<file path="src/rtl/flit_link_pkg.sv">
// Shared definitions for the point-to-point flit link: default widths and the flit type.
package flit_link_pkg;

  localparam int unsigned DEF_FLIT_WIDTH = 128;
  localparam int unsigned DEF_CNT_W      = 16;

  typedef logic [DEF_FLIT_WIDTH-1:0] flit_t;

endpackage

</file>
<file path="src/rtl/flit_link_fifo.sv">
// First-word-fall-through receive FIFO for one link direction.
// A write is taken when not full, or when full and a pop happens in the same cycle.
module flit_link_fifo
  import flit_link_pkg::*;
#(
  parameter int unsigned FLIT_WIDTH = DEF_FLIT_WIDTH,
  parameter int unsigned DEPTH      = 4
) (
  input  logic                         clk,
  input  logic                         rst_n,
  input  logic                         wr_vld,
  input  logic [FLIT_WIDTH-1:0]        wr_data,
  output logic [FLIT_WIDTH-1:0]        rd_data,
  output logic                         rd_vld,
  input  logic                         rd_rdy,
  output logic                         full,
  output logic                         empty,
  output logic [$clog2(DEPTH+1)-1:0]   level
);

  localparam int unsigned PTR_W = $clog2(DEPTH);
  localparam int unsigned LVL_W = $clog2(DEPTH+1);

  logic [FLIT_WIDTH-1:0] mem [DEPTH];
  logic [PTR_W-1:0]      wr_ptr;
  logic [PTR_W-1:0]      rd_ptr;
  logic [LVL_W-1:0]      level_nxt;
  logic                  push;
  logic                  pop;

  assign pop  = rd_vld & rd_rdy;
  assign push = wr_vld & (~full | pop);

  // Occupancy after this cycle's push/pop.
  always_comb begin
    level_nxt = level;
    if (push && !pop) begin
      level_nxt = level + LVL_W'(1);
    end else if (pop && !push) begin
      level_nxt = level - LVL_W'(1);
    end
  end

  // Pointers wrap naturally because DEPTH is a power of two; status flags are registered.
  always_ff @(posedge clk or negedge rst_n) begin
    if (!rst_n) begin
      wr_ptr <= '0;
      rd_ptr <= '0;
      level  <= '0;
      full   <= 1'b0;
      empty  <= 1'b1;
      rd_vld <= 1'b0;
    end else begin
      if (push) begin
        wr_ptr <= wr_ptr + PTR_W'(1);
      end
      if (pop) begin
        rd_ptr <= rd_ptr + PTR_W'(1);
      end
      level  <= level_nxt;
      full   <= (level_nxt == LVL_W'(DEPTH));
      empty  <= (level_nxt == '0);
      rd_vld <= (level_nxt != '0);
    end
  end

  always_ff @(posedge clk) begin
    if (push) begin
      mem[wr_ptr] <= wr_data;
    end
  end

  // Head entry; stable while it is not popped.
  assign rd_data = mem[rd_ptr];

endmodule

</file>
<file path="src/rtl/flit_link.sv">
// Bidirectional chip-to-chip flit link: per direction a wire-delay pipeline feeding a
// receive FIFO, with overflow drop counting and link-enable gating.
module flit_link
  import flit_link_pkg::*;
#(
  parameter int unsigned FLIT_WIDTH = DEF_FLIT_WIDTH,
  parameter int unsigned DEPTH      = 4,
  parameter int unsigned LINK_DELAY = 1,
  parameter int unsigned CNT_W      = DEF_CNT_W
) (
  input  logic                        clk,
  input  logic                        rst_n,
  input  logic                        link_en,
  input  logic [FLIT_WIDTH-1:0]       a_flit_tx,
  input  logic                        a_flit_tx_vld,
  output logic [FLIT_WIDTH-1:0]       b_flit_rx,
  output logic                        b_flit_rx_vld,
  input  logic                        b_flit_rx_rdy,
  input  logic [FLIT_WIDTH-1:0]       b_flit_tx,
  input  logic                        b_flit_tx_vld,
  output logic [FLIT_WIDTH-1:0]       a_flit_rx,
  output logic                        a_flit_rx_vld,
  input  logic                        a_flit_rx_rdy,
  output logic [CNT_W-1:0]            a2b_drop_cnt,
  output logic [CNT_W-1:0]            b2a_drop_cnt,
  output logic                        a2b_ovf,
  output logic                        b2a_ovf,
  output logic [$clog2(DEPTH+1)-1:0]  a2b_level,
  output logic [$clog2(DEPTH+1)-1:0]  b2a_level
);

  localparam int unsigned LVL_W = $clog2(DEPTH+1);

  // Index 0 is the A->B direction, index 1 is B->A.
  logic [1:0][FLIT_WIDTH-1:0] tx_data;
  logic [1:0]                 tx_vld;
  logic [1:0]                 rx_rdy;

  assign tx_data = {b_flit_tx, a_flit_tx};
  assign tx_vld  = {b_flit_tx_vld, a_flit_tx_vld};
  assign rx_rdy  = {a_flit_rx_rdy, b_flit_rx_rdy};

  for (genvar d = 0; d < 2; d++) begin : g_dir
    localparam int unsigned DLY_BITS = LINK_DELAY * FLIT_WIDTH;

    logic [LINK_DELAY-1:0]                 dly_vld;
    logic [LINK_DELAY-1:0][FLIT_WIDTH-1:0] dly_data;
    logic                                  push;
    logic                                  pop;
    logic                                  drop;
    logic                                  full;
    logic                                  empty;
    logic [FLIT_WIDTH-1:0]                 rx_data;
    logic                                  rx_vld;
    logic [LVL_W-1:0]                      level;
    logic [CNT_W-1:0]                      drop_cnt;
    logic                                  ovf;

    // Wire-delay valid shift; a dropped link flushes everything in flight.
    always_ff @(posedge clk or negedge rst_n) begin
      if (!rst_n) begin
        dly_vld <= '0;
      end else if (!link_en) begin
        dly_vld <= '0;
      end else begin
        dly_vld <= LINK_DELAY'({dly_vld, tx_vld[d]});
      end
    end

    always_ff @(posedge clk) begin
      dly_data <= DLY_BITS'({dly_data, tx_data[d]});
    end

    // Gating on link_en makes the flush cover the stage being written this cycle.
    assign push = dly_vld[LINK_DELAY-1] & link_en;
    assign pop  = ~empty & rx_rdy[d];
    assign drop = push & full & ~pop;

    flit_link_fifo #(
      .FLIT_WIDTH (FLIT_WIDTH),
      .DEPTH      (DEPTH)
    ) u_fifo (
      .clk     (clk),
      .rst_n   (rst_n),
      .wr_vld  (push),
      .wr_data (dly_data[LINK_DELAY-1]),
      .rd_data (rx_data),
      .rd_vld  (rx_vld),
      .rd_rdy  (rx_rdy[d]),
      .full    (full),
      .empty   (empty),
      .level   (level)
    );

    // Saturating drop counter and sticky overflow flag.
    always_ff @(posedge clk or negedge rst_n) begin
      if (!rst_n) begin
        drop_cnt <= '0;
        ovf      <= 1'b0;
      end else if (drop) begin
        ovf <= 1'b1;
        if (drop_cnt != '1) begin
          drop_cnt <= drop_cnt + CNT_W'(1);
        end
      end
    end
  end

  assign b_flit_rx     = g_dir[0].rx_data;
  assign b_flit_rx_vld = g_dir[0].rx_vld;
  assign a2b_level     = g_dir[0].level;
  assign a2b_drop_cnt  = g_dir[0].drop_cnt;
  assign a2b_ovf       = g_dir[0].ovf;

  assign a_flit_rx     = g_dir[1].rx_data;
  assign a_flit_rx_vld = g_dir[1].rx_vld;
  assign b2a_level     = g_dir[1].level;
  assign b2a_drop_cnt  = g_dir[1].drop_cnt;
  assign b2a_ovf       = g_dir[1].ovf;

endmodule

</file>
<file path="config.mk">
export PLATFORM = ihp-sg13g2
export DESIGN_NAME = flit_link
export DESIGN_NICKNAME = d
export VERILOG_FILES = /design/src/rtl/flit_link_pkg.sv /design/src/rtl/flit_link_fifo.sv /design/src/rtl/flit_link.sv
export SDC_FILE = /design/constraint.sdc
export NUM_CORES = 1
export LEC_CHECK = 0
export BUFFER_PORTS_ARGS = -buffer_cell sg13g2_buf_4
export CORE_AREA = 24 24 475 478
export CTS_BUF_LIST = sg13g2_buf_4
export DETAILED_ROUTE_END_ITERATION = 8
export DIE_AREA = 0 0 499 502
export PLACE_DENSITY = 0.72
export SLEW_MARGIN = 40
export SYNTH_ARGS = -nofsm -noshare
export SYNTH_HDL_FRONTEND = slang
export SYNTH_SLANG_ARGS = --single-unit
</file>
<file path="constraint.sdc">
create_clock -name clk -period 2 [get_ports clk]
set_input_delay 0.1 -clock clk [delete_from_list [all_inputs] [get_ports clk]]
set_output_delay 0.1 -clock clk [all_outputs]
set_load 0.02 [all_outputs]
</file>
Yosys cells after proc, flatten, opt, wreduce, memory -nomap -nowiden

Memory sizes are Yosys's and may differ from the RTL's.
Index checks and enable logic that the tools add are counted.
W data, S select, Z words.

Add/sub/neg operators: 10
Equality and inequality tests: 4
Mux-type cells: 10
Bitwise operators: 20
Reductions and logical operators: 14

Operators with widths:

| kind                    | count |
|---|---|
| $add A16 B1 Y16 const B | 2 |
| $ne A16 B16 Y1 const B  | 2 |
| $and A1 B1 Y1           | 12 |
| $mux W3                 | 4 |
| $add A2 B1 Y2 const B   | 4 |
| $add A3 B1 Y3 const B   | 2 |
| $eq A3 B3 Y1 const B    | 2 |
| $logic_not A3 Y1        | 2 |
| $mux W1                 | 6 |
| $not A1 Y1              | 6 |
| $reduce_bool A3 Y1      | 2 |
| $sub A3 B1 Y3 const B   | 2 |
| $logic_and A1 B1 Y1     | 4 |
| $logic_not A1 Y1        | 4 |
| $reduce_and A2 Y1       | 2 |
| $or A1 B1 Y1            | 2 |

Register bits: 312
Bits in writable memories: 1,024
Input bits: 263
Output and inout port bits: 298
Logic and storage cells: 80
Memories: 2

Memories:

| name                | words | width | read ports | clocked after Yosys merged registers in | wr ports | line                 | source |
|---|---|---|---|---|---|---|---|
| g_dir[0].u_fifo.mem | 4     | 128   | 1          | 0                                       | 1        | flit_link_fifo.sv:24 | `logic [FLIT_WIDTH-1:0] mem [DEPTH];` |
| g_dir[1].u_fifo.mem | 4     | 128   | 1          | 0                                       | 1        | flit_link_fifo.sv:24 |  |

Longest topological paths before layout

Word-level depth: 8
Gate-level depth with buffers: 9
Mapped depth without buffers: 4

Cells and area by module

Synthesis repeated with hierarchy kept, for this count alone.

Cell total of the unflattened synthesis: 3,033
Area, all modules: 101,136.3 µm²

By module, submodules not included:

| module                           | times used | cells each | area each (µm²) | sequential area each (µm²) |
|---|---|---|---|---|
| flit_link_fifo (g_dir[1].u_fifo) | 1          | 1,298      | 42,651.0        | 25,572.2 |
| flit_link_fifo (g_dir[0].u_fifo) | 1          | 1,298      | 42,649.2        | 25,572.2 |
| flit_link                        | 1          | 437        | 15,836.0        | 14,304.7 |

Worst setup path after synthesis

Ideal clock, no wire load.

Path kind: register -> register
Start point: register g_dir[1].drop_cnt[1], in the netlist b2a_drop_cnt[1]
End point: register g_dir[1].drop_cnt[10], in the netlist b2a_drop_cnt[10]
Setup time: 122 ps
Arrival time: 1,067 ps
Required time: 1,878 ps
Setup slack: 811 ps
Cell stages (with the launch flop): 6
Path buffers: 1
Period minus slack after synthesis: 1,189 ps
Cell sequence: dfrbpq_1 buf_8 and4_1 nand4_1 nor4_2 mux2_1

Cells in the longest elaborated chain, start to end: 2
Elaborated cells between the ends (all ways): 3
Those cells by class: 1 x add/sub; 1 x eq/ne; 1 x reduce/logical

RTL lines:

| what                                                                    | line             | source |
|---|---|---|
| start: declaration                                                      | flit_link.sv:56  | `logic [CNT_W-1:0] drop_cnt;` |
| start signal: assignment                                                | flit_link.sv:103 | `drop_cnt <= drop_cnt + CNT_W'(1);` |
| parallel branches: the longest is 2 deep, another holds $add A16 B1 Y16 | -                |  |

Parallel ways; which one is timed is not known.
A chain may end at the register's enable or synchronous reset.

Worst setup path in the final report

Start point: register g_dir[0].u_fifo.rd_ptr[0]
End point: output b_flit_rx[110]

Cells in the longest elaborated chain, start to end: 1

RTL lines:

| what                     | line                 | source |
|---|---|---|
| start: declaration       | flit_link_fifo.sv:26 | `logic [PTR_W-1:0] rd_ptr;` |
| start signal: assignment | flit_link_fifo.sv:58 | `rd_ptr <= rd_ptr + PTR_W'(1);` |
| $mem_v2 Z4 W128          | -                    |  |
| end: declaration         | flit_link.sv:16      | `output logic [FLIT_WIDTH-1:0] b_flit_rx,` |

No other way between the ends.

==> flow_summary.yaml <==
outcome:
  status: "complete, but fails checks"
  violations: "max-fanout violations"
grt:
  grt_pass1_vias: 36013
  antenna_found_initial: 3
  grt_pass1_wl_um: 277000
  grtUsageTotal_pct: 9.38
  grt_max_degree: 17
  grt-ovfl-total: 0
sta:
  hold_ws_ps: 156
  drv_fanout: 1
  finalSetupTns_ps: 0
  hold_viol_final: 0
  timing.final.crit_share_pct: 89.5
  worst_pin_slew_ps: 589
  period_needed_ps: 1790
  setup_violations: 0
  finClkSkew_ps: 21.0
  grt_setup_unrepaired: "no"
  slew_viol_final: 0
  max_freq_mhz: 559
  slew-limit-headroom_pct: 76.5
power_and_ir_drop:
  p_seq_share_pct: 56.5
  leakage_nw: 5620
  internal_power_mw: 72.6
  switchingPower_mw: 21.5
  p_sw_share_pct: 22.8
  comb_power_share_pct: 29.8
  powerDensity_nw_per_um2: 720
  p_clk_share_pct: 13.7
  ir_drop_mv: 21.6
setup_path:
  path_common_cell: "buf_8"
  startpoint: "g_dir[0].u_fifo.rd_ptr[0]"
  crit_path_end_kind: "primary output"
  startpoint_type: "flip-flop"
  crit_path_end: "b_flit_rx[110]"
  path_buf_inv: 4
  rrSetupSlack_ps: 260
  critPathKind: "reg -> out"
  crit_chain: "buf_8 -> buf_8 -> buf_1 -> mux4_1 -> buf_4"
  critPathSlowestCell: "mux4_1"
  r2r_start: "g_dir[0].u_fifo.rd_vld"
  worst-path-stages: 5
  crit_fanout: 8
  r2r-end: "g_dir[0].u_fifo.mem[3][86]"
  max_stage_delay_ps: 320
  r2r.worst_path.cells: 6
  cp.required_ps: 1900
  critPathArrivalTime_ps: 1690
  critPathTopFamily: "buffers and inverters"
min_path:
  hold_depth: 5
  min_path_type: "in -> reg"
detailed_routing:
  wire_per_inst_um: 31.0
  drc: 0
  first_pass_iters: 4
  drtIter0Drc: 1040
  vias_per_cell: 5.29
  vias: 31490
  antenna_left: 0
  wl_um: 185000
cells_and_area:
  diodes: 0
  area_growth_pct: 29.2
  drive_above_1_share_pct: 18.2
  final_net_count: 6084
  fin_cells: 5950
  fillers: 8667
flow_run:
  cap_violations: 0
logic_synthesis:
  ys.flop_type: "dfrbpq_1"
  yosysSeqAreaShare_pct: 64.7
  synth_area_um2: 101000
  syn_area_per_cell_um2: 33.1
  postSynthCellCount: 3054
  yosysWarnings: 1
  synth.distinct_cells: 33
  ys_ff_latch: 1336
cts:
  clockRootBuffer: "buf_4"
  clock-sinks: 1336
  cts_tree: "built"
  clk_latency_ps: 650
  cts.clk_slew.worst_paths_ps: 50
  cts_made_buffers: 309
  cts_max_level: 6
  clockBufferDepth: 4
place:
  place_inst: 4979
  io_buffers: 560
  place_congestion: 0.552
  hpwlAfterDp_um: 134000
die:
  core_area_um2: 203000
  die_x_um: 499
  tap_cells: 0
  die-area_um2: 250000
  start_util_pct: 49.9
  num_rows: 119
  die_y_um: 502
  pin_count: 561
-- state kept, by name (all words and copies together), names as in the netlist --
signal               count
g_dir.u_fifo.rd_vld      2
g_dir.u_fifo.full        2
g_dir.u_fifo.empty       2
b2a_drop_cnt            16
a2b_drop_cnt            16
b2a_ovf                  1
g_dir.u_fifo.mem      1024
g_dir.u_fifo.rd_ptr      4
g_dir.dly_data         256
g_dir.u_fifo.wr_ptr      4
a2b_ovf                  1
g_dir.dly_vld            2
g_dir.u_fifo.level       6
-- metrics by stage --
step	util (%)	area [um^2]	setup WS (ps)	power, mW
after floorplan	-	110000	811	69.8
after global placement	57.4	116000	265	80.6
after detailed placement	57.4	116000	229	81.0
after CTS	64.4	131000	4.15	94.5
after global routing	64.5	131000	1.54	98.0
final	64.5	131000	210	94.0
-- worst min path at each step --
stage,slack (ps),from,to
final,160,a_flit_rx_rdy,b2a_drop_cnt[1]
after global routing,30,a_flit_rx_rdy,b2a_drop_cnt[1]
after CTS,50,a_flit_rx_rdy,b2a_drop_cnt[1]
after detailed placement,190,b_flit_tx[67],g_dir[1].dly_data[67]
after global placement,190,b_flit_tx[105],g_dir[1].dly_data[105]
after floorplan,130,a_flit_tx[0],g_dir[0].dly_data[0]
-- placed cells by master (no fill, tap or decap), types with 8 or more instances in the layout --
| cell | count |
|---|---|
| nor3_1 | 8 |
| buf_8 | 22 |
| a21oi_1 | 20 |
| buf_4 | 930 |
| nand4_1 | 11 |
| dfrbpq_1 | 1332 |
| mux2_1 | 1037 |
| tiehi | 1280 |
| nand3_1 | 16 |
| buf_1 | 177 |
| nand2_1 | 21 |
| mux4_1 | 256 |
| inv_1 | 89 |
| inv_2 | 23 |
| xnor2_1 | 14 |
| buf_2 | 88 |
| and4_1 | 10 |
| nor2_1 | 11 |
| dlygate4sd3_1 | 524 |
| and2_1 | 18 |
-- repair_timing --
action / CTS / global route
resized for setup: 13 / 29
endpoints found under the setup margin: 215 / 145
setup buffers: 3 / 4
endpoints found under the hold margin: 344 / 0
hold buffers: 524 / 0
-- power by group through the flow --
stage                     registers (mW)  clock network [mW]  logic [mW]
final                               53.1                12.9        28.0
after CTS                           53.2                13.0        28.2
after global routing                53.9                14.2        29.9
after detailed placement            53.7                   0        27.3
after global placement              53.5                   0        27.2
after floorplan                     52.1                   0        17.6
-- layer usage --
layer	vias up	global-route usage (%)	wire, um
Metal2	14300	22.6	99800
Metal5	-	0	43
Metal3	163	15.5	83300
Metal4	6	0.0828	1370
Metal1	17021	-	-
-- area by class of cell --
type	instances	area, um^2	area share [%]
clock buffer	337	4890	3.74
clock inverter	103	606	0.464
inverter	10	56.2	0.0430
multi-input combinational	1479	30600	23.4
sequential	1336	65500	50.1
tie	1280	9290	7.11
timing repair buffer	1405	19800	15.2
-- Yosys cell counts (10+ instances only) --
cell / number / area share [%]
mux2_1: 1037 / 19
nand2_1: 21 / 0.15
buf_4: 19 / 0.27
buf_16: 62 / 2.8
a21oi_1: 20 / 0.18
and2_1: 18 / 0.16
nand4_1: 11 / 0.12
buf_2: 48 / 0.43
xnor2_1: 14 / 0.20
buf_8: 49 / 1.1
nor2_1: 11 / 0.079
nand3_1: 16 / 0.14
mux4_1: 256 / 9.6
and4_1: 10 / 0.14
buf_1: 50 / 0.36
dfrbpq_1: 1336 / 65
-- kinds of logic after synthesis --
family | share of synthesized area, %
simple gates | 1.29
compound gates | 0.409
xor+xnor | 0.273
flops | 64.7
buf+inv | 5.04
mux | 28.3
other cells | 0.00718
-- worst reg2reg max path: cells and delay by family (launching register included) --
| kind | cells | stage delay (ps) |
|---|---|---|
| and+or+nand+nor | 2 | 630 |
| buffers and inverters | 2 | 460 |
| DFF | 1 | 200 |
| muxes | 1 | 190 |
| AOI/OAI and AO/OA | 1 | 150 |
Power figures use the tool's default switching activity.
